This design was run with modified .lib files in place of the original ASAP7 PDK's. Gate delays, capacitances and power were changed (see the excerpt below), so these are not the results of the original ASAP7. The PDK's .lef, .gds and wire RC files are unchanged.

File: src/rtl/mano_pkg.sv
// Shared constants and types for the Mano-style accumulator core:
// opcodes, register-op selects, T-state numbering and the run-state enum.
package mano_pkg;

  localparam logic [2:0] OP_LDA = 3'd0;
  localparam logic [2:0] OP_ADD = 3'd1;
  localparam logic [2:0] OP_AND = 3'd2;
  localparam logic [2:0] OP_STA = 3'd3;
  localparam logic [2:0] OP_JMP = 3'd4;
  localparam logic [2:0] OP_BZ  = 3'd5;
  localparam logic [2:0] OP_REG = 3'd6;
  localparam logic [2:0] OP_HLT = 3'd7;

  localparam logic [1:0] RO_CLA = 2'd0;
  localparam logic [1:0] RO_CMA = 2'd1;
  localparam logic [1:0] RO_INC = 2'd2;
  localparam logic [1:0] RO_OUT = 2'd3;

  localparam logic [2:0] T0 = 3'd0;
  localparam logic [2:0] T1 = 3'd1;
  localparam logic [2:0] T2 = 3'd2;
  localparam logic [2:0] T3 = 3'd3;
  localparam logic [2:0] T4 = 3'd4;

  typedef enum logic {
    S_HALT = 1'b0,
    S_RUN  = 1'b1
  } run_state_e;

  // LDA, ADD and AND fetch a memory operand and therefore need T4.
  function automatic logic is_mem_op(input logic [2:0] op);
    return (op == OP_LDA) || (op == OP_ADD) || (op == OP_AND);
  endfunction

endpackage

File: src/rtl/mano_if.sv
// Control, load and observation bundle of the Mano core; the core is the
// slave, whoever drives run/step/load is the master.
interface mano_if #(
  parameter int DATA_W = 8,
  parameter int ADDR_W = 5
);
  logic              run;
  logic              step;
  logic              ld_we;
  logic [ADDR_W-1:0] ld_addr;
  logic [DATA_W-1:0] ld_data;
  logic [DATA_W-1:0] acc;
  logic              e_flag;
  logic [ADDR_W-1:0] pc;
  logic [2:0]        t_state;
  logic              halted;
  logic [DATA_W-1:0] out_data;
  logic              out_valid;

  modport master (
    output run, step, ld_we, ld_addr, ld_data,
    input  acc, e_flag, pc, t_state, halted, out_data, out_valid
  );

  modport slave (
    input  run, step, ld_we, ld_addr, ld_data,
    output acc, e_flag, pc, t_state, halted, out_data, out_valid
  );
endinterface

File: src/rtl/mano_ram.sv
// Single-port word-addressed RAM with a registered read; contents are never
// reset so a loaded program survives a core reset.
module mano_ram #(
  parameter int DATA_W = 8,
  parameter int ADDR_W = 5
) (
  input  logic              clk,
  input  logic              we,
  input  logic [ADDR_W-1:0] addr,
  input  logic [DATA_W-1:0] wdata,
  output logic [DATA_W-1:0] rdata
);

  logic [DATA_W-1:0] mem_r [0:(1<<ADDR_W)-1];
  logic [DATA_W-1:0] rdata_r;

  // Write-then-register-read; a read issued in a write cycle returns old data.
  always_ff @(posedge clk) begin
    if (we) begin
      mem_r[addr] <= wdata;
    end
    rdata_r <= mem_r[addr];
  end

  assign rdata = rdata_r;

endmodule

File: src/rtl/mano_cpu_core.sv
// Accumulator CPU core: HALT/RUN control with free-run and single-step modes,
// T0..T4 instruction sequencing and an internal RAM loaded while halted.
module mano_cpu_core
  import mano_pkg::*;
#(
  parameter int DATA_W = 8,
  parameter int ADDR_W = 5
) (
  input  logic  clk,
  input  logic  rst,
  mano_if.slave bus
);

  run_state_e        state_r;
  logic              step_mode_r;
  logic              halted_r;
  logic [2:0]        t_r;
  logic [ADDR_W-1:0] pc_r;
  logic [ADDR_W-1:0] mar_r;
  logic [DATA_W-1:0] mbr_r;
  logic [DATA_W-1:0] ir_r;
  logic [DATA_W-1:0] acc_r;
  logic              e_r;
  logic [DATA_W-1:0] out_data_r;
  logic              out_valid_r;

  logic [2:0]        op_s;
  logic [1:0]        ro_s;
  logic [ADDR_W-1:0] ir_addr_s;
  logic              end_s;
  logic              halt_now_s;
  logic              ram_we_s;
  logic [ADDR_W-1:0] ram_addr_s;
  logic [DATA_W-1:0] ram_wdata_s;
  logic [DATA_W-1:0] ram_rdata_s;

  assign op_s      = ir_r[DATA_W-1 -: 3];
  assign ro_s      = ir_r[1:0];
  assign ir_addr_s = ir_r[ADDR_W-1:0];

  mano_ram #(
    .DATA_W(DATA_W),
    .ADDR_W(ADDR_W)
  ) u_ram (
    .clk  (clk),
    .we   (ram_we_s),
    .addr (ram_addr_s),
    .wdata(ram_wdata_s),
    .rdata(ram_rdata_s)
  );

  // RAM port mux: the address is presented one edge early so read data
  // lines up with the T-state that consumes it; reset blocks every write.
  always_comb begin
    ram_we_s    = 1'b0;
    ram_addr_s  = mar_r;
    ram_wdata_s = acc_r;
    if (rst) begin
      ram_we_s = 1'b0;
    end else if (state_r == S_HALT) begin
      if (bus.ld_we) begin
        ram_we_s    = 1'b1;
        ram_addr_s  = bus.ld_addr;
        ram_wdata_s = bus.ld_data;
      end else begin
        ram_addr_s = pc_r;
      end
    end else begin
      case (t_r)
        T0:      ram_addr_s = pc_r;
        T2:      ram_addr_s = mbr_r[ADDR_W-1:0];
        T3: begin
          if (op_s == OP_STA) begin
            ram_we_s = 1'b1;
          end else begin
            ram_we_s = 1'b0;
          end
        end
        default: ram_addr_s = mar_r;
      endcase
    end
  end

  // End-of-instruction and halt decode for the current T-state.
  always_comb begin
    end_s      = 1'b0;
    halt_now_s = 1'b0;
    if (state_r == S_RUN) begin
      case (t_r)
        T0, T1, T2: end_s = 1'b0;
        T3: begin
          if (op_s == OP_HLT) begin
            halt_now_s = 1'b1;
          end else if (is_mem_op(op_s)) begin
            end_s = 1'b0;
          end else begin
            end_s = 1'b1;
          end
        end
        T4:      end_s      = 1'b1;
        default: halt_now_s = 1'b1;
      endcase
    end else begin
      end_s      = 1'b0;
      halt_now_s = 1'b0;
    end
  end

  // Run-state machine and architectural registers, one T-state per clock.
  always_ff @(posedge clk) begin
    if (rst) begin
      state_r     <= S_HALT;
      step_mode_r <= 1'b0;
      halted_r    <= 1'b1;
      t_r         <= T0;
      pc_r        <= {ADDR_W{1'b0}};
      mar_r       <= {ADDR_W{1'b0}};
      mbr_r       <= {DATA_W{1'b0}};
      ir_r        <= {DATA_W{1'b0}};
      acc_r       <= {DATA_W{1'b0}};
      e_r         <= 1'b0;
      out_data_r  <= {DATA_W{1'b0}};
      out_valid_r <= 1'b0;
    end else begin
      out_valid_r <= 1'b0;
      case (state_r)
        S_HALT: begin
          t_r <= T0;
          if (bus.ld_we) begin
            halted_r <= 1'b1;
          end else if (bus.step) begin
            state_r     <= S_RUN;
            step_mode_r <= 1'b1;
            halted_r    <= 1'b0;
          end else if (bus.run) begin
            state_r     <= S_RUN;
            step_mode_r <= 1'b0;
            halted_r    <= 1'b0;
          end else begin
            halted_r <= 1'b1;
          end
        end
        S_RUN: begin
          case (t_r)
            T0: mar_r <= pc_r;
            T1: begin
              mbr_r <= ram_rdata_s;
              pc_r  <= pc_r + ADDR_W'(1'b1);
            end
            T2: begin
              ir_r  <= mbr_r;
              mar_r <= mbr_r[ADDR_W-1:0];
            end
            T3: begin
              case (op_s)
                OP_LDA, OP_ADD, OP_AND: mbr_r <= ram_rdata_s;
                OP_JMP: pc_r <= ir_addr_s;
                OP_BZ: begin
                  if (acc_r == {DATA_W{1'b0}}) begin
                    pc_r <= ir_addr_s;
                  end
                end
                OP_REG: begin
                  case (ro_s)
                    RO_CLA:  acc_r <= {DATA_W{1'b0}};
                    RO_CMA:  acc_r <= ~acc_r;
                    RO_INC:  {e_r, acc_r} <= {1'b0, acc_r} + (DATA_W+1)'(1'b1);
                    RO_OUT: begin
                      out_data_r  <= acc_r;
                      out_valid_r <= 1'b1;
                    end
                    default: acc_r <= acc_r;
                  endcase
                end
                default: acc_r <= acc_r;
              endcase
            end
            T4: begin
              case (op_s)
                OP_LDA:  acc_r <= mbr_r;
                OP_ADD:  {e_r, acc_r} <= {1'b0, acc_r} + {1'b0, mbr_r};
                OP_AND:  acc_r <= acc_r & mbr_r;
                default: acc_r <= acc_r;
              endcase
            end
            default: acc_r <= acc_r;
          endcase

          if (halt_now_s || (end_s && step_mode_r)) begin
            state_r     <= S_HALT;
            step_mode_r <= 1'b0;
            halted_r    <= 1'b1;
            t_r         <= T0;
          end else if (end_s) begin
            t_r <= T0;
          end else begin
            t_r <= t_r + 3'd1;
          end
        end
        default: begin
          state_r  <= S_HALT;
          halted_r <= 1'b1;
          t_r      <= T0;
        end
      endcase
    end
  end

  assign bus.acc       = acc_r;
  assign bus.e_flag    = e_r;
  assign bus.pc        = pc_r;
  assign bus.t_state   = t_r;
  assign bus.halted    = halted_r;
  assign bus.out_data  = out_data_r;
  assign bus.out_valid = out_valid_r;

endmodule

File: src/flat_wrapper.sv
// flat-port wrapper written by rule: the top's interface ports become plain ports
module mano_cpu_core_flat import mano_pkg::*;
#(
  parameter int DATA_W = 8,
  parameter int ADDR_W = 5
)
  (clk, rst, bus_run, bus_step, bus_ld_we, bus_ld_addr, bus_ld_data, bus_acc, bus_e_flag, bus_pc, bus_t_state, bus_halted, bus_out_data, bus_out_valid);
  mano_if #(.DATA_W(DATA_W), .ADDR_W(ADDR_W)) bus_i ();
  input  logic clk;
  input  logic rst;
  input wire logic [$bits(bus_i.run)-1:0] bus_run;
  input wire logic [$bits(bus_i.step)-1:0] bus_step;
  input wire logic [$bits(bus_i.ld_we)-1:0] bus_ld_we;
  input wire logic [$bits(bus_i.ld_addr)-1:0] bus_ld_addr;
  input wire logic [$bits(bus_i.ld_data)-1:0] bus_ld_data;
  output wire logic [$bits(bus_i.acc)-1:0] bus_acc;
  output wire logic [$bits(bus_i.e_flag)-1:0] bus_e_flag;
  output wire logic [$bits(bus_i.pc)-1:0] bus_pc;
  output wire logic [$bits(bus_i.t_state)-1:0] bus_t_state;
  output wire logic [$bits(bus_i.halted)-1:0] bus_halted;
  output wire logic [$bits(bus_i.out_data)-1:0] bus_out_data;
  output wire logic [$bits(bus_i.out_valid)-1:0] bus_out_valid;
  assign bus_i.run = bus_run;
  assign bus_i.step = bus_step;
  assign bus_i.ld_we = bus_ld_we;
  assign bus_i.ld_addr = bus_ld_addr;
  assign bus_i.ld_data = bus_ld_data;
  assign bus_acc = bus_i.acc;
  assign bus_e_flag = bus_i.e_flag;
  assign bus_pc = bus_i.pc;
  assign bus_t_state = bus_i.t_state;
  assign bus_halted = bus_i.halted;
  assign bus_out_data = bus_i.out_data;
  assign bus_out_valid = bus_i.out_valid;
  mano_cpu_core #(.DATA_W(DATA_W), .ADDR_W(ADDR_W)) u_core (.clk(clk), .rst(rst), .bus(bus_i));
endmodule
File: config.mk
export PLATFORM = asap7
export DESIGN_NAME = mano_cpu_core_flat
export DESIGN_NICKNAME = d
export VERILOG_FILES = /design/src/rtl/mano_pkg.sv /design/src/rtl/mano_if.sv /design/src/rtl/mano_ram.sv /design/src/rtl/mano_cpu_core.sv /design/src/flat_wrapper.sv
export SDC_FILE = /design/constraint.sdc
export NUM_CORES = 1
export LEC_CHECK = 0
export BUFFER_PORTS_ARGS = -buffer_cell BUFx2_ASAP7_75t_R
export CORE_UTILIZATION = 50
export CORNER = TC
export DETAILED_ROUTE_END_ITERATION = 7
export PLACE_DENSITY = 0.71
export SLEW_MARGIN = 10
export SYNTH_ARGS = -nofsm -noshare
export SYNTH_HDL_FRONTEND = slang
export SYNTH_SLANG_ARGS = --single-unit
export TC_NLDM_LIB_FILES = /design/modified/asap7sc7p5t_AO_RVT_TT_nldm_211120.lib /design/modified/asap7sc7p5t_INVBUF_RVT_TT_nldm_220122.lib /design/modified/asap7sc7p5t_OA_RVT_TT_nldm_211120.lib /design/modified/asap7sc7p5t_SIMPLE_RVT_TT_nldm_211120.lib /design/modified/asap7sc7p5t_SEQ_RVT_TT_nldm_220123.lib
export TNS_END_PERCENT = 30
File: constraint.sdc
# times in ps, capacitances in fF
create_clock -name clk -period 470 [get_ports clk]
set_input_delay 0 -clock clk [delete_from_list [all_inputs] [get_ports clk]]
set_output_delay 0 -clock clk [all_outputs]
set_load 2 [all_outputs]
File: asap7_excerpts/config.mk
# Excerpt of asap7/config.mk
# A value set with ?= is a default, which the design's own settings replace.
export DONT_USE_CELLS          = *x1p*_ASAP7* *xp*_ASAP7*
export DONT_USE_CELLS          += SDF* ICG*
export IO_PLACER_H             ?= M4
export IO_PLACER_V             ?= M5
export MIN_ROUTING_LAYER       ?= M2
export MIN_CLK_ROUTING_LAYER   ?= M4
export MAX_ROUTING_LAYER       ?= M7
File: asap7_excerpts/tech.lef
# Excerpt of asap7/lef/asap7_tech_1x_201209.lef
LAYER M2
  TYPE ROUTING ;
  DIRECTION HORIZONTAL ;
  WIDTH 0.018 ;
  PITCH 0.045 0.036 ;
END M2
LAYER M3
  TYPE ROUTING ;
  DIRECTION VERTICAL ;
  PITCH 0.036 ;
  WIDTH 0.018 ;
END M3
LAYER M4
  TYPE ROUTING ;
  DIRECTION HORIZONTAL ;
  PITCH 0.048 ;
  WIDTH 0.024 ;
END M4
LAYER M5
  TYPE ROUTING ;
  DIRECTION VERTICAL ;
  PITCH 0.048 ;
  WIDTH 0.024 ;
END M5
LAYER M6
  TYPE ROUTING ;
  DIRECTION HORIZONTAL ;
  PITCH 0.064 ;
  WIDTH 0.032 ;
END M6
LAYER M7
  TYPE ROUTING ;
  DIRECTION VERTICAL ;
  PITCH 0.064 ;
  WIDTH 0.032 ;
  TYPE ROUTING ;
  DIRECTION VERTICAL ;
END M7
# Excerpt of asap7/lef/asap7sc7p5t_28_R_1x_220121a.lef
SITE asap7sc7p5t
  CLASS CORE ;
  SIZE 0.054 BY 0.270 ;
END asap7sc7p5t
File: asap7_excerpts/setRC.tcl
# Excerpt of asap7/setRC.tcl
# Resistance in kohm and capacitance in fF, per um of wire. Final timing uses extracted values instead.
set_layer_rc -layer M2 -resistance 4.62311E-02 -capacitance 1.84542E-01
set_layer_rc -layer M3 -resistance 3.63251E-02 -capacitance 1.53955E-01
set_layer_rc -layer M4 -resistance 2.03083E-02 -capacitance 1.89434E-01
set_layer_rc -layer M5 -resistance 1.93005E-02 -capacitance 1.71593E-01
set_layer_rc -layer M6 -resistance 1.18619E-02 -capacitance 1.76146E-01
set_layer_rc -layer M7 -resistance 1.25311E-02 -capacitance 1.47030E-01
set_wire_rc -signal -resistance 3.23151E-02 -capacitance 1.73323E-01
set_wire_rc -clock -resistance 5.13971E-02 -capacitance 1.44549E-01
File: asap7_excerpts/modified/cells.lib
/* Modified .lib (not the original ASAP7 values) */
/* An excerpt, not the whole library; the values are the modified ones that the flow read. Cells:
   for some kinds of gate, the type with the most total area after synthesis of the first run. It
   also covers part of the worst setup path after synthesis of the first run. Delay tables are given
   for some arcs of that path, cut to the rows and columns near its slews and loads. Where several
   tables fit an arc's edges, the slowest sets its delay; tables that set no delay on this path are
   left out. The other tables are samples, cut to their first index points. All files have the units
   and conditions of the first. Other cells, attributes and tables are omitted. */
/* /design/modified/asap7sc7p5t_AO_RVT_TT_nldm_211120.lib (modified) */
library (asap7sc7p5t_AO_RVT_TT_nldm_211120) {
  delay_model : table_lookup;
  capacitive_load_unit (1,ff);
  leakage_power_unit : "1pW";
  time_unit : "1ps";
  voltage_unit : "1V";
  input_threshold_pct_fall : 50;
  input_threshold_pct_rise : 50;
  nom_voltage : 0.7;
  output_threshold_pct_fall : 50;
  output_threshold_pct_rise : 50;
  slew_lower_threshold_pct_fall : 10;
  slew_lower_threshold_pct_rise : 10;
  slew_upper_threshold_pct_fall : 90;
  slew_upper_threshold_pct_rise : 90;
  lu_table_template (delay_template_7x7_x1) {
    variable_1 : input_net_transition;
    variable_2 : total_output_net_capacitance;
  }
  power_lut_template (power_template_7x7_x1) {
    variable_1 : input_transition_time;
    variable_2 : total_output_net_capacitance;
  }
  cell (AO21x1_ASAP7_75t_R) {
    area : 0.08748;
    leakage_power () {
      value : 258.439;
    }
    pin (Y) {
      direction : output;
      function : "(A1 * A2) + (B)";
      max_capacitance : 46.08;
      internal_power () {
        related_pin : "B";
        when : "(!A1 * !A2)";
        rise_power (power_template_7x7_x1) {
          index_1 ("5, 10, 20");
          index_2 ("0.72, 1.44, 2.88");
          values ( \
            "0.115222, 0.119844, 0.123627", \
            "0.11048, 0.11484, 0.118763", \
            "0.105833, 0.109508, 0.114458" \
          );
        }
      }
    }
    pin (A1) {
      direction : input;
      capacitance : 0.556025;
    }
    pin (A2) {
      direction : input;
      capacitance : 0.57002;
    }
    pin (B) {
      direction : input;
      capacitance : 0.570737;
    }
  }
  cell (AO32x1_ASAP7_75t_R) {
    area : 0.11664;
    pin (Y) {
      direction : output;
      function : "(A1 * A2 * A3) + (B1 * B2)";
      max_capacitance : 46.08;
      timing () {
        related_pin : "A3";
        timing_sense : positive_unate;
        timing_type : combinational;
        when : "(A1 * A2 * B1 * !B2)";
        cell_fall (delay_template_7x7_x1) {
          index_1 ("5, 10, 20");
          index_2 ("0.72, 1.44");
          values ( \
            "33.7278, 37.6272", \
            "35.3172, 39.2026", \
            "38.3298, 42.2248" \
          );
        }
      }
    }
    pin (A1) {
      direction : input;
      capacitance : 0.502399;
    }
    pin (A2) {
      direction : input;
      capacitance : 0.416872;
    }
    pin (A3) {
      direction : input;
      capacitance : 0.465327;
    }
    pin (B1) {
      direction : input;
      capacitance : 0.443051;
    }
    pin (B2) {
      direction : input;
      capacitance : 0.401133;
    }
  }
}
/* /design/modified/asap7sc7p5t_INVBUF_RVT_TT_nldm_220122.lib (modified) */
library (asap7sc7p5t_INVBUF_RVT_TT_nldm_211120) {
  lu_table_template (delay_template_7x7_x1) {
    variable_1 : input_net_transition;
    variable_2 : total_output_net_capacitance;
  }
  cell (BUFx2_ASAP7_75t_R) {
    area : 0.0729;
    leakage_power () {
      value : 332.879;
    }
    pin (Y) {
      direction : output;
      function : "A";
      max_capacitance : 92.16;
      timing () {
        related_pin : "A";
        timing_sense : positive_unate;
        timing_type : combinational;
        cell_fall (delay_template_7x7_x1) {
          index_1 ("5, 10, 20, 40");
          index_2 ("1.44, 2.88, 5.76");
          values ( \
            "23.2709, 27.1123, 33.7434", \
            "25.3944, 29.2631, 35.895", \
            "30.0312, 33.7921, 40.3395", \
            "38.1418, 42.1112, 48.7692" \
          );
        }
      }
    }
    pin (A) {
      direction : input;
      capacitance : 0.406052;
    }
  }
  cell (INVx1_ASAP7_75t_R) {
    area : 0.04374;
    leakage_power () {
      value : 70.0876;
    }
    pin (Y) {
      direction : output;
      function : "!A";
      max_capacitance : 46.08;
      timing () {
        related_pin : "A";
        timing_sense : negative_unate;
        timing_type : combinational;
        cell_rise (delay_template_7x7_x1) {
          index_1 ("10, 20");
          index_2 ("0.72, 1.44");
          values ( \
            "15.8328, 21.1409", \
            "21.0996, 27.7889" \
          );
        }
      }
    }
    pin (A) {
      direction : input;
      capacitance : 0.619928;
    }
  }
}
/* /design/modified/asap7sc7p5t_OA_RVT_TT_nldm_211120.lib (modified) */
library (asap7sc7p5t_OA_RVT_TT_nldm_211120) {
  lu_table_template (delay_template_7x7_x1) {
    variable_1 : input_net_transition;
    variable_2 : total_output_net_capacitance;
  }
  power_lut_template (power_template_7x7_x1) {
    variable_1 : input_transition_time;
    variable_2 : total_output_net_capacitance;
  }
  cell (OA21x2_ASAP7_75t_R) {
    area : 0.10206;
    leakage_power () {
      value : 245.394;
    }
    pin (Y) {
      direction : output;
      function : "(A1 * B) + (A2 * B)";
      max_capacitance : 92.16;
      internal_power () {
        related_pin : "B";
        when : "(!A1 * A2)";
        rise_power (power_template_7x7_x1) {
          index_1 ("5, 10, 20");
          index_2 ("1.44, 2.88");
          values ( \
            "0.320952, 0.336462", \
            "0.31411, 0.329152", \
            "0.306377, 0.313341" \
          );
        }
      }
    }
    pin (A1) {
      direction : input;
      capacitance : 0.571325;
    }
    pin (A2) {
      direction : input;
      capacitance : 0.602438;
    }
    pin (B) {
      direction : input;
      capacitance : 0.589834;
    }
  }
  cell (OAI22x1_ASAP7_75t_R) {
    area : 0.1458;
    pin (Y) {
      direction : output;
      function : "(!A1 * !A2) + (!B1 * !B2)";
      max_capacitance : 46.08;
      timing () {
        related_pin : "A2";
        timing_sense : negative_unate;
        timing_type : combinational;
        when : "(!A1 * B1 * !B2)";
        cell_rise (delay_template_7x7_x1) {
          index_1 ("5, 10, 20");
          index_2 ("0.72, 1.44");
          values ( \
            "14.3168, 18.5297", \
            "16.3393, 20.5759", \
            "20.5576, 24.9711" \
          );
        }
      }
    }
    pin (A1) {
      direction : input;
      capacitance : 1.10238;
    }
    pin (A2) {
      direction : input;
      capacitance : 1.24445;
    }
    pin (B1) {
      direction : input;
      capacitance : 1.00811;
    }
    pin (B2) {
      direction : input;
      capacitance : 1.15544;
    }
  }
}
/* /design/modified/asap7sc7p5t_SIMPLE_RVT_TT_nldm_211120.lib (modified) */
library (asap7sc7p5t_SIMPLE_RVT_TT_nldm_211120) {
  lu_table_template (delay_template_7x7_x1) {
    variable_1 : input_net_transition;
    variable_2 : total_output_net_capacitance;
  }
  cell (AND3x1_ASAP7_75t_R) {
    area : 0.08748;
    leakage_power () {
      value : 203.535;
    }
    pin (Y) {
      direction : output;
      function : "(A * B * C)";
      max_capacitance : 46.08;
      timing () {
        related_pin : "A";
        timing_sense : positive_unate;
        timing_type : combinational;
        cell_rise (delay_template_7x7_x1) {
          index_1 ("5, 10, 20");
          index_2 ("0.72, 1.44");
          values ( \
            "29.7884, 34.9324", \
            "31.5506, 36.759", \
            "35.4485, 40.5072" \
          );
        }
      }
    }
    pin (A) {
      direction : input;
      capacitance : 0.619243;
    }
    pin (B) {
      direction : input;
      capacitance : 0.580666;
    }
    pin (C) {
      direction : input;
      capacitance : 0.579904;
    }
  }
  cell (FAx1_ASAP7_75t_R) {
    area : 0.20412;
    pin (CON) {
      direction : output;
      function : "(!A * !B) + (!A * !CI) + (!B * !CI)";
      max_capacitance : 46.08;
      timing () {
        related_pin : "CI";
        timing_sense : negative_unate;
        timing_type : combinational;
        when : "(!A * B)";
        cell_rise (delay_template_7x7_x1) {
          index_1 ("20, 40, 80");
          index_2 ("0.72, 1.44, 2.88, 5.76");
          values ( \
            "25.3993, 31.8811, 44.4375, 69.5123", \
            "32.431, 39.1423, 51.7046, 76.6211", \
            "42.285, 51.3261, 66.2462, 91.3882" \
          );
        }
      }
    }
    pin (SN) {
      direction : output;
      function : "(A * B * !CI) + (A * !B * CI) + (!A * B * CI) + (!A * !B * !CI)";
      max_capacitance : 46.08;
    }
    pin (A) {
      direction : input;
      capacitance : 1.57119;
    }
    pin (B) {
      direction : input;
      capacitance : 1.71717;
    }
    pin (CI) {
      direction : input;
      capacitance : 1.28524;
    }
  }
  cell (MAJx2_ASAP7_75t_R) {
    area : 0.13122;
    leakage_power () {
      value : 239.902;
    }
    pin (Y) {
      direction : output;
      function : "(A * B) + (A * C) + (B * C)";
      max_capacitance : 92.16;
    }
    pin (A) {
      direction : input;
      capacitance : 0.513951;
    }
    pin (B) {
      direction : input;
      capacitance : 0.969831;
    }
    pin (C) {
      direction : input;
      capacitance : 0.824749;
    }
  }
  cell (NAND2x1_ASAP7_75t_R) {
    area : 0.08748;
    leakage_power () {
      value : 127.73;
    }
    pin (Y) {
      direction : output;
      function : "(!A) + (!B)";
      max_capacitance : 46.08;
      timing () {
        related_pin : "A";
        timing_sense : negative_unate;
        timing_type : combinational;
        cell_rise (delay_template_7x7_x1) {
          index_1 ("5, 10");
          index_2 ("0.72, 1.44, 2.88");
          values ( \
            "14.7355, 18.9446, 27.1544", \
            "17.1713, 21.5187, 29.701" \
          );
        }
      }
    }
    pin (A) {
      direction : input;
      capacitance : 0.871361;
    }
    pin (B) {
      direction : input;
      capacitance : 0.871491;
    }
  }
  cell (NOR2x1_ASAP7_75t_R) {
    area : 0.08748;
    leakage_power () {
      value : 180.538;
    }
    pin (Y) {
      direction : output;
      function : "(!A * !B)";
      max_capacitance : 46.08;
      timing () {
        related_pin : "A";
        timing_sense : negative_unate;
        timing_type : combinational;
        cell_rise (delay_template_7x7_x1) {
          index_1 ("5, 10");
          index_2 ("0.72, 1.44, 2.88");
          values ( \
            "9.97086, 12.985, 18.923", \
            "11.5862, 14.6242, 20.593" \
          );
        }
      }
    }
    pin (A) {
      direction : input;
      capacitance : 1.09148;
    }
    pin (B) {
      direction : input;
      capacitance : 1.10873;
    }
  }
  cell (OR2x2_ASAP7_75t_R) {
    area : 0.08748;
    pin (Y) {
      direction : output;
      function : "(A) + (B)";
      max_capacitance : 92.16;
      timing () {
        related_pin : "A";
        timing_sense : positive_unate;
        timing_type : combinational;
        cell_fall (delay_template_7x7_x1) {
          index_1 ("10, 20, 40, 80");
          index_2 ("1.44, 2.88, 5.76");
          values ( \
            "25.4065, 28.9327, 34.7935", \
            "28.0875, 31.6159, 37.4728", \
            "32.8744, 36.4325, 42.3539", \
            "39.8894, 43.6579, 49.7535" \
          );
        }
      }
    }
    pin (A) {
      direction : input;
      capacitance : 0.430709;
    }
    pin (B) {
      direction : input;
      capacitance : 0.442649;
    }
  }
  cell (OR3x1_ASAP7_75t_R) {
    area : 0.08748;
    leakage_power () {
      value : 227.209;
    }
    pin (Y) {
      direction : output;
      function : "(A) + (B) + (C)";
      max_capacitance : 46.08;
    }
    pin (A) {
      direction : input;
      capacitance : 0.502783;
    }
    pin (B) {
      direction : input;
      capacitance : 0.470103;
    }
    pin (C) {
      direction : input;
      capacitance : 0.470346;
    }
  }
  cell (XNOR2x2_ASAP7_75t_R) {
    area : 0.16038;
    leakage_power () {
      value : 560.593;
    }
    pin (Y) {
      direction : output;
      function : "(A * B) + (!A * !B)";
      max_capacitance : 92.16;
      timing () {
        related_pin : "B";
        timing_sense : negative_unate;
        timing_type : combinational;
        when : "!A";
        cell_fall (delay_template_7x7_x1) {
          index_1 ("40, 80");
          index_2 ("1.44, 2.88");
          values ( \
            "62.8211, 68.2447", \
            "71.2087, 76.5932" \
          );
        }
      }
    }
    pin (A) {
      direction : input;
      capacitance : 0.865663;
    }
    pin (B) {
      direction : input;
      capacitance : 0.83691;
    }
  }
}
/* /design/modified/asap7sc7p5t_SEQ_RVT_TT_nldm_220123.lib (modified) */
library (asap7sc7p5t_SEQ_RVT_TT_nldm_220123) {
  lu_table_template (delay_template_7x7) {
    variable_1 : input_net_transition;
    variable_2 : total_output_net_capacitance;
  }
  power_lut_template (passive_power_template_7x1) {
    variable_1 : input_transition_time;
  }
  cell (DFFHQNx1_ASAP7_75t_R) {
    area : 0.2916;
    leakage_power () {
      value : 259.603;
    }
    pin (QN) {
      direction : output;
      function : "IQN";
      max_capacitance : 46.08;
      timing () {
        related_pin : "CLK";
        timing_sense : non_unate;
        timing_type : rising_edge;
        cell_fall (delay_template_7x7) {
          index_1 ("5, 10");
          index_2 ("0.72, 1.44");
          values ( \
            "61.2853, 68.3493", \
            "63.6327, 70.6948" \
          );
        }
      }
    }
    pin (CLK) {
      direction : input;
      capacitance : 0.427262;
      internal_power () {
        when : "(!D * !QN)";
        fall_power (passive_power_template_7x1) {
          index_1 ("5, 10, 20");
          values ( \
            "0.77468, 0.770047, 0.762083" \
          );
        }
      }
    }
    pin (D) {
      direction : input;
      capacitance : 0.50294;
    }
    ff (IQN,IQNN) {
      clocked_on : "CLK";
      next_state : "!D";
    }
  }
}
# results with the modified .lib
Word-level counts from Yosys, hierarchy flattened:

Memory sizes are Yosys's and may differ from the RTL's. A register that Yosys moved wholly into a read port is not among the register bits.
Cells that the tools add are included.

* bits in latches: 0
* flip-flop bits (word level): 50
* memories kept: 1
* logic and storage cells: 120
* input bits: 18
* memory bits (read-only): 0
* output and inout bits: 27
* memory bits (writable): 256

Memories
* u_core.u_ram.mem_r: words 32, bits a word 8, rd ports 1, clocked after Yosys merged registers in 1, write ports 1, RTL line mano_ram.sv:14 `logic [DATA_W-1:0] mem_r [0:(1<<ADDR_W)-1];`

* shift-type cells: 0
* add/sub/neg operators: 4
* div/mod/pow operators: 0
* muxes and demuxes: 53
* reductions and logical operators: 20
* bitwise operators: 5
* equality and inequality tests: 25
* magnitude comparators: 0
* $mul: 0

Operator list (count)
* $pmux 8 s3: 2
* $mux 8: 5
* $pmux 8 s2: 2
* $pmux 5 s2: 3
* $mux 1: 28
* $mux 5: 4
* $eq 3x3->1 const B: 5
* $eq 3x2->1 const B: 4
* $pmux 1 s2: 6
* $reduce_and 5->1: 2
* $add 8x1->9 const B: 1
* $add 8x8->9: 1
* $and 8x8->8: 1
* $logic_not 8->1: 1
* $ne 2x2->1 const B: 4
* $not 8->8: 1
* $reduce_and 4->1: 2
* $reduce_or 4->1: 2
* $eq 3x1->1 const B: 2
* $logic_not 3->1: 2
* $mux 3: 2
* $ne 3x3->1 const B: 2
* $pmux 3 s2: 1
* $reduce_and 3->1: 2
* other kinds (15): 22

Longest topological paths before layout:

Gate-level depths: netlist of the first run.

* word-level depth: 11
* mapped depth: 14
* mapped depth without buffers: 12

Hierarchy:

Synthesis of the first run repeated with hierarchy kept, for this count alone.

* cell total of the unflattened synthesis: 1848
* area, all modules: 234.592 sq um

Modules (own cells, without submodules)
* mano_ram: sequential area each 76.982 sq um, instances 1, cells an instance 1366, area each 178.153 sq um
* mano_cpu_core: sequential area each 14.580 sq um, instances 1, cells an instance 482, area each 56.439 sq um

Worst setup path before layout of the first run:

Ideal clock, no wire load.

* path type: register to register
* start point: register u_core.acc_r[0], in the netlist u_core.bus.acc[0]
* end point: register u_core.acc_r[5], in the netlist u_core.bus.acc[5]
* arrival: 509.2 ps
* data required time: 441.8 ps
* clock period less this slack: 537.4 ps
* stages on the path, launching flop included: 14
* slack: -67.4 ps
* library setup time: 28.2 ps
* path buffers: 2
* cell sequence: DFFHQNx1 BUFx2 OR2x2 BUFx2 MAJx2 OA21x2 INVx1 FAx1 FAx1 XNOR2x2 AO32x1 AO21x1 OAI22x1 OA211x2

* cells in the longest elaborated chain, start to end: 4
* elaborated cells between the ends (all ways): 6
* classes of those cells: 2 x add/sub; 4 x mux

Ends and longest elaborated chain
* start, declared: RTL line mano_cpu_core.sv:22 `logic [DATA_W-1:0] acc_r;`
* start signal, assigned: RTL line mano_cpu_core.sv:120 `acc_r <= {DATA_W{1'b0}};`
* start signal, assigned: RTL line mano_cpu_core.sv:165 `RO_CLA: acc_r <= {DATA_W{1'b0}};`
* start signal, assigned: RTL line mano_cpu_core.sv:166 `RO_CMA: acc_r <= ~acc_r;`
* $add 8x1->9: RTL line mano_cpu_core.sv:167 `RO_INC: {e_r, acc_r} <= {1'b0, acc_r} + (DATA_W+1)'(1'b1);`
* $pmux 8 s3: RTL line mano_cpu_core.sv:164 `case (ro_s)`
* $mux 8: RTL line mano_cpu_core.sv:155 `case (op_s)`
* $pmux 8 s2 (*): RTL line mano_cpu_core.sv:144 `case (t_r)`

Mark *: on every way between the ends. The rest lies on a longest branch, timed or not. The select of a mux whose other input is x is not followed.
A chain may end at the register's enable or synchronous reset.

Worst setup path in the final report of the first run:

* start point: register u_core.t_r[2], in the netlist u_core.bus.t_state[2]
* end point: register u_core.u_ram.rdata_r[6], in the netlist u_core.u_ram.rdata[6] (read register of u_core.u_ram.mem_r)

* cells in the longest elaborated chain, start to end: 4
* elaborated cells between the ends (all ways): 5
* classes of those cells: 1 x eq/ne; 3 x mux; 1 x reduce/logical

Ends and longest elaborated chain
* start, declared: RTL line mano_cpu_core.sv:17 `logic [2:0] t_r;`
* start signal, assigned: RTL line mano_cpu_core.sv:197 `t_r <= t_r + 3'd1;`
* $eq 3x2->1 / $logic_not 3->1 (equally long branches): RTL line mano_cpu_core.sv:69 `case (t_r)`
* $pmux 5 s2 (*)
* $mux 5 (*): RTL line mano_cpu_core.sv:60 `end else if (state_r == S_HALT) begin`
* $mux 5 (*): RTL line mano_cpu_core.sv:58 `if (rst) begin`
* end, declared: RTL line mano_ram.sv:15 `logic [DATA_W-1:0] rdata_r;`

Mark *: on every way between the ends. The rest lies on a longest branch, timed or not.

The excerpt's cells in the synthesized netlist of the first run:

Instances and area
* DFFHQNx1: count 314, area of all instances 91.562 sq um
* OA21x2: count 346, area of all instances 35.313 sq um
* AO21x1: count 282, area of all instances 24.669 sq um
* INVx1: count 281, area of all instances 12.291 sq um
* BUFx2: count 152, area of all instances 11.081 sq um
* NAND2x1: count 126, area of all instances 11.022 sq um
* OR3x1: count 26, area of all instances 2.274 sq um
* NOR2x1: count 24, area of all instances 2.100 sq um
* AND3x1: count 23, area of all instances 2.012 sq um
* XNOR2x2: count 8, area of all instances 1.283 sq um
* AO32x1: count 10, area of all instances 1.166 sq um
* OR2x2: count 10, area of all instances 0.875 sq um
* MAJx2: count 6, area of all instances 0.787 sq um
* OAI22x1: count 5, area of all instances 0.729 sq um
* FAx1: count 3, area of all instances 0.612 sq um
* other types (24): count 383, area of all instances 55.506 sq um
* all cells: count 1999, area of all instances 253.284 sq um

Slew, load and delay along the worst setup path after synthesis of the first run:

Ideal clock, no wire load.

* path type: register to register
* clock arrival at the launching flip-flop: 0.0 ps

Arcs
* DFFHQNx1: pins CLK to QN, edges rise to fall, input slew 0.0 ps, output load 0.41 fF, cell delay 55.9 ps, output arrival 55.9 ps
* BUFx2: pins A to Y, edges fall to fall, input slew 21.7 ps, output load 4.81 fF, cell delay 38.9 ps, output arrival 94.7 ps
* OR2x2: pins A to Y, edges fall to fall, input slew 26.1 ps, output load 0.41 fF, cell delay 27.0 ps, output arrival 121.7 ps
* BUFx2: pins A to Y, edges fall to fall, input slew 9.5 ps, output load 2.11 fF, cell delay 27.0 ps, output arrival 148.7 ps
* MAJx2: pins C to Y, edges fall to fall, input slew 14.9 ps, output load 1.07 fF, cell delay 32.2 ps, output arrival 180.9 ps
* OA21x2: pins A1 to Y, edges fall to fall, input slew 13.0 ps, output load 0.62 fF, cell delay 33.4 ps, output arrival 214.3 ps
* INVx1: pins A to Y, edges fall to rise, input slew 12.1 ps, output load 1.28 fF, cell delay 21.3 ps, output arrival 235.6 ps
* FAx1: pins CI to CON, edges rise to fall, input slew 26.9 ps, output load 2.11 fF, cell delay 32.3 ps, output arrival 267.9 ps
* FAx1: pins CI to CON, edges fall to rise, input slew 54.5 ps, output load 2.39 fF, cell delay 52.4 ps, output arrival 320.3 ps
* XNOR2x2: pins B to Y, edges rise to fall, input slew 74.6 ps, output load 0.46 fF, cell delay 66.4 ps, output arrival 386.7 ps
* AO32x1: pins A3 to Y, edges fall to fall, input slew 14.2 ps, output load 0.57 fF, cell delay 35.8 ps, output arrival 422.5 ps
* AO21x1: pins B to Y, edges fall to fall, input slew 12.6 ps, output load 1.24 fF, cell delay 28.2 ps, output arrival 450.7 ps
* OAI22x1: pins A2 to Y, edges fall to rise, input slew 15.1 ps, output load 0.53 fF, cell delay 17.4 ps, output arrival 468.1 ps
* OA211x2: pins A2 to Y, edges rise to rise, input slew 27.4 ps, output load 0.50 fF, cell delay 41.1 ps, output arrival 509.2 ps

* arrival: 509.2 ps
* data required time: 441.8 ps
* slack: -67.4 ps

# results with the modified .lib
==> impl_summary.log, run 1 <==
[metrics] number of sinks on the clock net: approximately 310
[metrics] worst path bufs/invs: 2
[metrics] Worst path max stage delay: 95 ps
[metrics] Pleak: 553 nW
[metrics] clock tree from TritonCTS: built
[metrics] instance count on the critical path: 10
[metrics] clock-pin slew of the registers on the worst-case setup and hold paths: between 15 and 20 ps
[metrics] Hold Vio Cnt, Final: 0
[metrics] reg2reg start: u_core.bus.t_state[2]
[metrics] Yosys warnings: 1
[metrics] Initial DRC Count: 420
[metrics] count of cells along the worst register-to-register path: 10
[metrics] cell-internal power: 0.00270 W
[metrics] Core Box Area: 503 sq um
[metrics] area of the die: 601 sq um
[metrics] Min Clock Period, post-route: 534 ps
[metrics] diode insertion count for antenna repair: 0
[metrics] ordered cell list for the critical path: NAND2x2, OR4x1, OA211x2, BUFx6f, BUFx12f, AO211x2, OA211x2, OA21x2, OR4x1, OR4x1
[metrics] Max stage delay cell, worst path: DFFHQNx1_ASAP7_75t_R
[metrics] Avg Cell Area, Syn: roughly 0.13 sq um
[metrics] Switch Pwr: approximately 0.00065 W
[metrics] category of cells accounting for the largest share of critical-path delay: compound AO/OA/AOI/OAI gates
[metrics] endpoint required time on the critical path: 577 ps
[metrics] part of the power in the clock network: 26.7%
[metrics] worst hold slack: 7.61 ps
[metrics] Placement Cell Area: 272 sq um
[metrics] # IOs: 45
[metrics] crit start category: register
[metrics] GR Util M3: between 20% and 30%
[metrics] unrepaired setup endpoints after global routing: true
[metrics] final core occ: 58.0%
[metrics] drt via density: around 8.2
[metrics] Routed WL: 6330 um
[metrics] final-report setup violation count: about 270
[metrics] register bit total from synthesis: roughly 310
[metrics] remaining antenna violation count: 0
[metrics] arrival time of data at the critical path endpoint: 641 ps
[metrics] proportion of power drawn by flip-flops and latches: 44.6%
[metrics] Sw Ratio: roughly a fifth
[metrics] TritonCTS Buffers: 22
[metrics] Layout Nets: 2,174
[metrics] fraction of power consumed by combinational cells: between 20% and 30%
[metrics] R2R Setup Slk: -64 ps
[metrics] Port-buffer cells: 44
[metrics] proportion of layout cells with a drive suffix above 1: around 49%
[metrics] GR Util M4: ~2%
[metrics] Initial Utilization: 50.3%
[metrics] worst hold path class: in2reg
[metrics] synthesized netlist net count: 2,020
[metrics] row cnt: 83
[metrics] power per cell area: 11,400 nW/um^2
[metrics] capture point of the critical path: u_core.u_ram.rdata[6]
[metrics] sequential-to-total area share from yosys stat: 36.2%
[metrics] gr ovfl total: 0
[metrics] Die H: between 20 and 25 um
[metrics] global-route wire length before repair: 9340 um
[metrics] highest-utilization routing layer at the global route stage: M2
[metrics] via count: 19.2k
[metrics] violations in the final reports: negative setup slack
[metrics] width of the chip: 24.5 um
[metrics] max capacitance violation total: 0
[metrics] largest net degree at the start of global routing: 47
[metrics] fraction of post-synthesis cell area in the top cell type by area: 36.2%
[metrics] CTS Root Buffer Type: BUFx8_ASAP7_75t_R
[metrics] Layout Area Growth over Synthesis: 15.3%
[metrics] deepest level of the CTS H-tree: 1
[metrics] final worst slack: -64.3 ps
[metrics] Crit Reg-Reg Endpoint: u_core.u_ram.rdata[6]
[metrics] summed area of non-filler cells in the final layout: a little under 300 sq um
[metrics] maximum root-to-sink buffer count: 3
[metrics] post-route setup TNS: -9493 ps
[metrics] Max Clk Rate: 1.87 GHz
[metrics] relative max-transition margin: 59.3%
[metrics] Slew Viols, Final: 0
[metrics] CP most frequent cell: OR4x1_ASAP7_75t_R
[metrics] placed instance count: roughly 2.2k
[metrics] clock latency on the worst-skew pair: ~110 ps
[metrics] Placer Congestion: about 0.59
[metrics] category of the worst setup path capture point: register
[metrics] number of iterations in the first detailed-routing pass: 4
[metrics] Filler cells: 2,418
[metrics] Fin Clk Skew: 10.7 ps
[metrics] combined area of all synthesized cells: 253 sq um
[metrics] # DRC: 0
[metrics] HPWL Detailed: between 4000 and 5000 um
[metrics] number of instances in the synthesized netlist: 1,999
[metrics] critical path peak fanout: 17
[metrics] maximum ir drop on the vdd rail: between 6 and 7 mV
[metrics] slew at the pin closest to its max-slew limit: 130 ps
[metrics] All-Layer GR Usage: 12.3%
[metrics] post-synth top area cell: DFFHQNx1_ASAP7_75t_R
[metrics] vias in the first global route: 16.8k
[metrics] Post-Layout Cell Count: 2,335
[metrics] detail-routed net length per standard cell: 2.71 um
[metrics] Setup crit start: u_core.bus.t_state[2]
[metrics] fin crit share: 114%
[metrics] status: complete, but fails checks
[metrics] type of the setup path with the least slack: reg2reg
[metrics] Unique masters post-synth: 39
[metrics] M2 Resource Use GR: 29.4%
[metrics] cell types occupying the most area after synthesis: DFFHQNx1_ASAP7_75t_R, OA21x2_ASAP7_75t_R, AO21x1_ASAP7_75t_R, AO211x2_ASAP7_75t_R, OA211x2_ASAP7_75t_R
-- metal layers --
layer	routed length [um]	part of all wire [%]	vias up
M7	0	0	-
M6	0	0	0
M5	121	1.9	2
M4	657	10	115
M3	3180	50	1227
M2	2370	37	10700
M1	-	-	7187
-- sequential cells by signal (all words and copies together) (netlist names), 5 cells and up --
name / flops
u_core.u_ram.mem_r: 256
u_core.bus.acc: 8
u_core.bus.out_data: 8
u_core.ir_r: 8
u_core.mbr_r: 8
u_core.u_ram.rdata: 8
u_core.bus.pc: 5
u_core.mar_r: 5
-- repair_timing --
action,4_1_cts,5_1_grt
gates resized for setup,72,71
endpoints found under the hold margin,227,0
gates cloned,10,5
setup buffers,13,4
endpoints found under the setup margin,266,272
pin swaps,31,30
hold buffers,19,0
-- worst min-delay path by stage --
stage                                 to  slack [ps]  depth (start not counted)      startpoint
6_report       u_core.u_ram.mem_r[30][6]           8                          5  bus_ld_data[6]
3_3_place_gp            u_core.bus.pc[0]          55                          2             rst
2_1_floorplan         u_core.step_mode_r          36                          2        bus_step
4_1_cts                 u_core.bus.pc[0]           3                          5             rst
3_5_place_dp            u_core.bus.pc[0]          55                          2             rst
5_1_grt        u_core.u_ram.mem_r[12][4]           4                          5  bus_ld_data[4]
-- cells in the mapped netlist (all sizes together) --
master / count
AO221: 10
AND4: 2
OR2: 10
OR5: 1
OAI21: 9
AO31: 1
AO22: 1
OA211: 159
NOR2: 24
MAJ: 6
AO211: 96
AO21: 282
AND3: 23
OA31: 4
AND2: 22
AO32: 10
AOI211: 1
FA: 3
OR4: 19
INV: 283
AOI21: 2
XOR2: 1
DFFHQN: 314
OR3: 26
NAND3: 1
NAND2: 135
BUF: 190
OA21: 346
OA22: 3
OAI22: 5
AND5: 2
XNOR2: 8
-- logic make-up (layout without fill, tap and decap cells) --
family / after synthesis / count (layout) / synth area share (%)
xor+xnor: 9 / 9 / 0.570
buf+inv: 473 / 642 / 10.8
flops: 314 / 314 / 36.2
simple gates: 265 / 266 / 9.54
compound gates: 929 / 929 / 42.4
fa+ha+maj: 9 / 9 / 0.553
-- cell usage in the layout, fill, tap and decap left out, drive strengths merged, types with 3 or more instances in the layout --
cell type / netlist / layout
XNOR2: 8 / 8
NOR2: 24 / 24
NAND2: 135 / 136
OA21: 346 / 346
AO221: 10 / 10
MAJ: 6 / 6
AO21: 282 / 282
BUF: 190 / 343
OA31: 4 / 4
AO211: 96 / 96
OR2: 10 / 10
OA211: 159 / 159
INV: 283 / 298
OR3: 26 / 26
OAI21: 9 / 9
OR4: 19 / 19
AO32: 10 / 10
OA22: 3 / 3
AND2: 22 / 22
DFFHQN: 314 / 314
OAI22: 5 / 5
AND3: 23 / 23
FA: 3 / 3
-- power by group through the flow --
stage | sequential [W] | clock (W) | combinational (W)
after detailed placement | 0.00153 | 0 | 0.000909
final | 0.00149 | 0.000891 | 0.000959
after global placement | 0.00153 | 0 | 0.000902
after global routing | 0.00150 | 0.000915 | 0.000985
after CTS | 0.00149 | 0.000892 | 0.000940
after floorplan | 0.00152 | 0 | 0.000812
-- area by class of cell --
| class | instances | area (sq um) | share of cell area [%] |
|---|---|---|---|
| clock buffers | 24 | 6.91 | 2.37 |
| clock inverters | 16 | 1.52 | 0.519 |
| inverters | 283 | 12.5 | 4.28 |
| multi-input cells | 1213 | 137 | 47.0 |
| flip-flops and latches | 314 | 91.6 | 31.4 |
| well taps | 166 | 4.84 | 1.66 |
| repair buffers | 319 | 37.4 | 12.8 |
-- through the flow --
stage / setup WS, ps / power, W
finish: -64.3 / 0.00334
global route: -77.0 / 0.00340
CTS: -53.4 / 0.00333
detailed placement: -66.8 / 0.00244
global placement: -54.2 / 0.00244
floorplan: -53.4 / 0.00234
-- worst min-delay path: cells and delay by family --
kind	cells	cell delay (ps)
AOI/OAI and AO/OA	2	65
buffers and inverters	3	75
(Power assumes the default switching activity.)
==> run 2: changes to the inputs <==
--- a/config.mk
+++ b/config.mk
@@ -5,6 +5,7 @@
 export SDC_FILE = /design/constraint.sdc
 export NUM_CORES = 1
 export LEC_CHECK = 0
+export ABC_AREA = 1
 export BUFFER_PORTS_ARGS = -buffer_cell BUFx2_ASAP7_75t_R
 export CORE_UTILIZATION = 50
 export CORNER = TC
# results with the modified .lib
==> impl_summary.log, run 2 <==
[metrics] status: complete, but fails checks
[metrics] violations in the final reports: negative setup slack
[metrics] XOR/XNOR Fraction of Synth Area: 0.519%
[metrics] crit start category: register
[metrics] All-Layer GR Usage: 10.6%
[metrics] arrival time of data at the critical path endpoint: 594 ps
[metrics] Filler cells: 2,392
[metrics] largest register by flop count: u_core.u_ram.mem_r
[metrics] category of the worst setup path capture point: register
[metrics] number of instances in the synthesized netlist: 1,920
[metrics] power per cell area: roughly 11,000 nW/um^2
[metrics] combinational family with the most area after synthesis: simple AND/OR/NAND/NOR gates
[metrics] power after layout: 0.00318 W
[metrics] most frequent cells in the layout: NOR2x1_ASAP7_75t_R, DFFHQNx1_ASAP7_75t_R, AO21x1_ASAP7_75t_R, NAND2x1_ASAP7_75t_R, BUFx3_ASAP7_75t_R
[metrics] Routed WL: 5180 um
[metrics] worst hold path class: in2reg
[metrics] clock tree from TritonCTS: built
[metrics] unrepaired setup endpoints after global routing: true
[metrics] Avg Cell Area, Syn: 0.129 sq um
[metrics] detail-routed net length per standard cell: 2.30 um
[metrics] Placer Congestion: 0.580
[metrics] width of the chip: ~24 um
[metrics] combined area of all synthesized cells: 247 sq um
[metrics] remaining antenna violation count: 0
[metrics] endpoint required time on the critical path: between 500 and 600 ps
[metrics] # IOs: 45
[metrics] register bit total from synthesis: 314
[metrics] deepest level of the CTS H-tree: 1
[metrics] fin crit share: 106%
[metrics] HPWL Detailed: 3610 um
[metrics] cell types occupying the most area after synthesis: DFFHQNx1_ASAP7_75t_R, NOR2x1_ASAP7_75t_R, AO21x1_ASAP7_75t_R, NOR3x1_ASAP7_75t_R, OAI21x1_ASAP7_75t_R
[metrics] type of the setup path with the least slack: reg2reg
[metrics] gr ovfl total: 0
[metrics] post-synth top area cell: DFFHQNx1_ASAP7_75t_R
[metrics] proportion of layout cells with a drive suffix above 1: 25.8%
[metrics] row cnt: 82
[metrics] synthesized netlist net count: 1,941
[metrics] adder and majority cell fraction of the synthesized area: less than 1%
[metrics] clock-pin slew of the registers on the worst-case setup and hold paths: 17 ps
[metrics] relative max-transition margin: 60.1%
[metrics] critical path peak fanout: 14
[metrics] leading cell type in the layout, fill and taps excluded: NOR2x1_ASAP7_75t_R
[metrics] largest net degree at the start of global routing: 25
[metrics] Layout Nets: 2,089
[metrics] Layout Area Growth over Synthesis: 12.9%
[metrics] library cell with the highest instance count after synthesis: NOR2x1_ASAP7_75t_R
[metrics] diode insertion count for antenna repair: 0
[metrics] global-route wire length before repair: 8120 um
[metrics] max FFs per register: between 200 and 300
[metrics] CTS Root Buffer Type: BUFx8_ASAP7_75t_R
[metrics] sequential-to-total area share from yosys stat: 37.0%
[metrics] via count: ~17k
[metrics] clock latency on the worst-skew pair: 114 ps
[metrics] number of sinks on the clock net: 314
[metrics] Pleak: 484 nW
[metrics] Fin Clk Skew: 10.8 ps
[metrics] vias in the first global route: 15.2k
[metrics] number of iterations in the first detailed-routing pass: 4
[metrics] Min Clock Period, post-route: 499 ps
[metrics] Port-buffer cells: 44
[metrics] fraction of post-synthesis cell area in the top cell type by area: 37.0%
[metrics] Initial DRC Count: between 200 and 250
[metrics] simple-gate area share of the yosys netlist: a little under a third
[metrics] # DRC: 0
[metrics] final worst slack: -29.2 ps
[metrics] max capacitance violation total: 0
[metrics] final-report setup violation count: 267
[metrics] final core occ: between 50 and 60%
[metrics] Max Clk Rate: 2.00 GHz
[metrics] Initial Utilization: about half
[metrics] Die H: 24.2 um
[metrics] Multi-input gate area: between 100 and 150 sq um
[metrics] Post-synth top cells: NOR2x1_ASAP7_75t_R, DFFHQNx1_ASAP7_75t_R, AO21x1_ASAP7_75t_R
[metrics] TritonCTS Buffers: 22
[metrics] Core Box Area: 491 sq um
[metrics] maximum root-to-sink buffer count: 3
[metrics] fraction of the mapped netlist area in compound gates: 23.7%
[metrics] Slew Viols, Final: 0
[metrics] Hold Vio Cnt, Final: 0
[metrics] area taken by flip-flops and latches: 91.6 sq um
[metrics] slew at the pin closest to its max-slew limit: approximately 130 ps
[metrics] maximum ir drop on the vdd rail: 4.71 mV
[metrics] drt via density: 7.37
[metrics] Yosys warnings: 1
[metrics] Unique masters post-synth: 39
[metrics] dominant synthesized flop cell: DFFHQNx1_ASAP7_75t_R
[metrics] fraction of synthesis flops using an asynchronous set or reset pin: 0%
[metrics] area of the die: ~590 sq um
run 2: cells by family (layout without fill, tap and decap cells):
family / after synthesis / after routing
flip-flops: 314 / 314
adder cells (fa/ha/maj): 3 / 3
XOR/XNOR: 8 / 8
AND/OR/NAND/NOR: 799 / 801
buffers and inverters: 227 / 389
AO/OA/AOI/OAI: 569 / 569
run 2: path summary, 6_finish.rpt:
path,depth (start not counted),end,startpoint,slack [ps]
max,14,u_core.u_ram.rdata[0],u_core.state_r,-29
min,7,u_core.step_mode_r,bus_run,6
max reg2reg,14,u_core.u_ram.rdata[0],u_core.state_r,-29
min reg2reg,2,u_core.step_mode_r,u_core.step_mode_r,84
run 2: critical path: stages, from the launching register on:
cell                  delay (ps)
DFFHQNx1_ASAP7_75t_R          83
BUFx3_ASAP7_75t_R             40
AND2x4_ASAP7_75t_R            33
AOI21x1_ASAP7_75t_R           19
OAI21x1_ASAP7_75t_R           33
INVx2_ASAP7_75t_R             25
AOI21x1_ASAP7_75t_R           28
BUFx6f_ASAP7_75t_R            39
BUFx6f_ASAP7_75t_R            38
NOR2x1_ASAP7_75t_R            20
OAI21x1_ASAP7_75t_R           17
AOI21x1_ASAP7_75t_R           27
NOR2x1_ASAP7_75t_R            22
NAND2x1_ASAP7_75t_R           25
OR2x2_ASAP7_75t_R             26
run 2: what timing repair did:
action | 4_1_cts | 5_1_grt
gates resized for setup | 57 | 37
hold endpoints to repair | 84 | 0
setup endpoints to repair | 239 | 271
gates cloned | 11 | 1
pin swaps | 10 | 9
setup buffers | 10 | 3
hold buffers | 20 | 0
run 2: layout make-up:
cell class | instances | area share [%]
multi-input combinational | 1381 | 50.2
sequential | 314 | 32.8
timing repair buffer | 266 | 10.7
clock buffer | 30 | 2.77
tap | 164 | 1.71
inverter | 83 | 1.54
clock inverter | 10 | 0.256
run 2: metal layers:
metal	vias up	GRT usage (%)	wire length, um
M6	0	0	0
M5	0	1.37	88
M4	61	1.44	387
M7	-	0	0
M1	6592	-	-
M3	724	22.7	2610
M2	9181	26.0	2090
run 2: power by group:
part,internal (W),switching (W)
Sequential,0.00139,0.000129
Clock,0.000660,0.000269
Combinational,0.000471,0.000259
Total,0.00252,0.000657
run 2: through the flow:
stage	TNS [ps]	cell area (sq um)	setup slack (ps)	hold slack [ps]	cells
floorplan	-5013	250	-39.5	13.6	1920
global placement	-5382	262	-42.9	39.9	2163
detailed placement	-6887	262	-52.9	40.2	2163
CTS	-2294	276	-17.9	1.37	2244
global route	-7430	279	-38.5	5.81	2248
finish	-3566	279	-29.2	6.28	2248
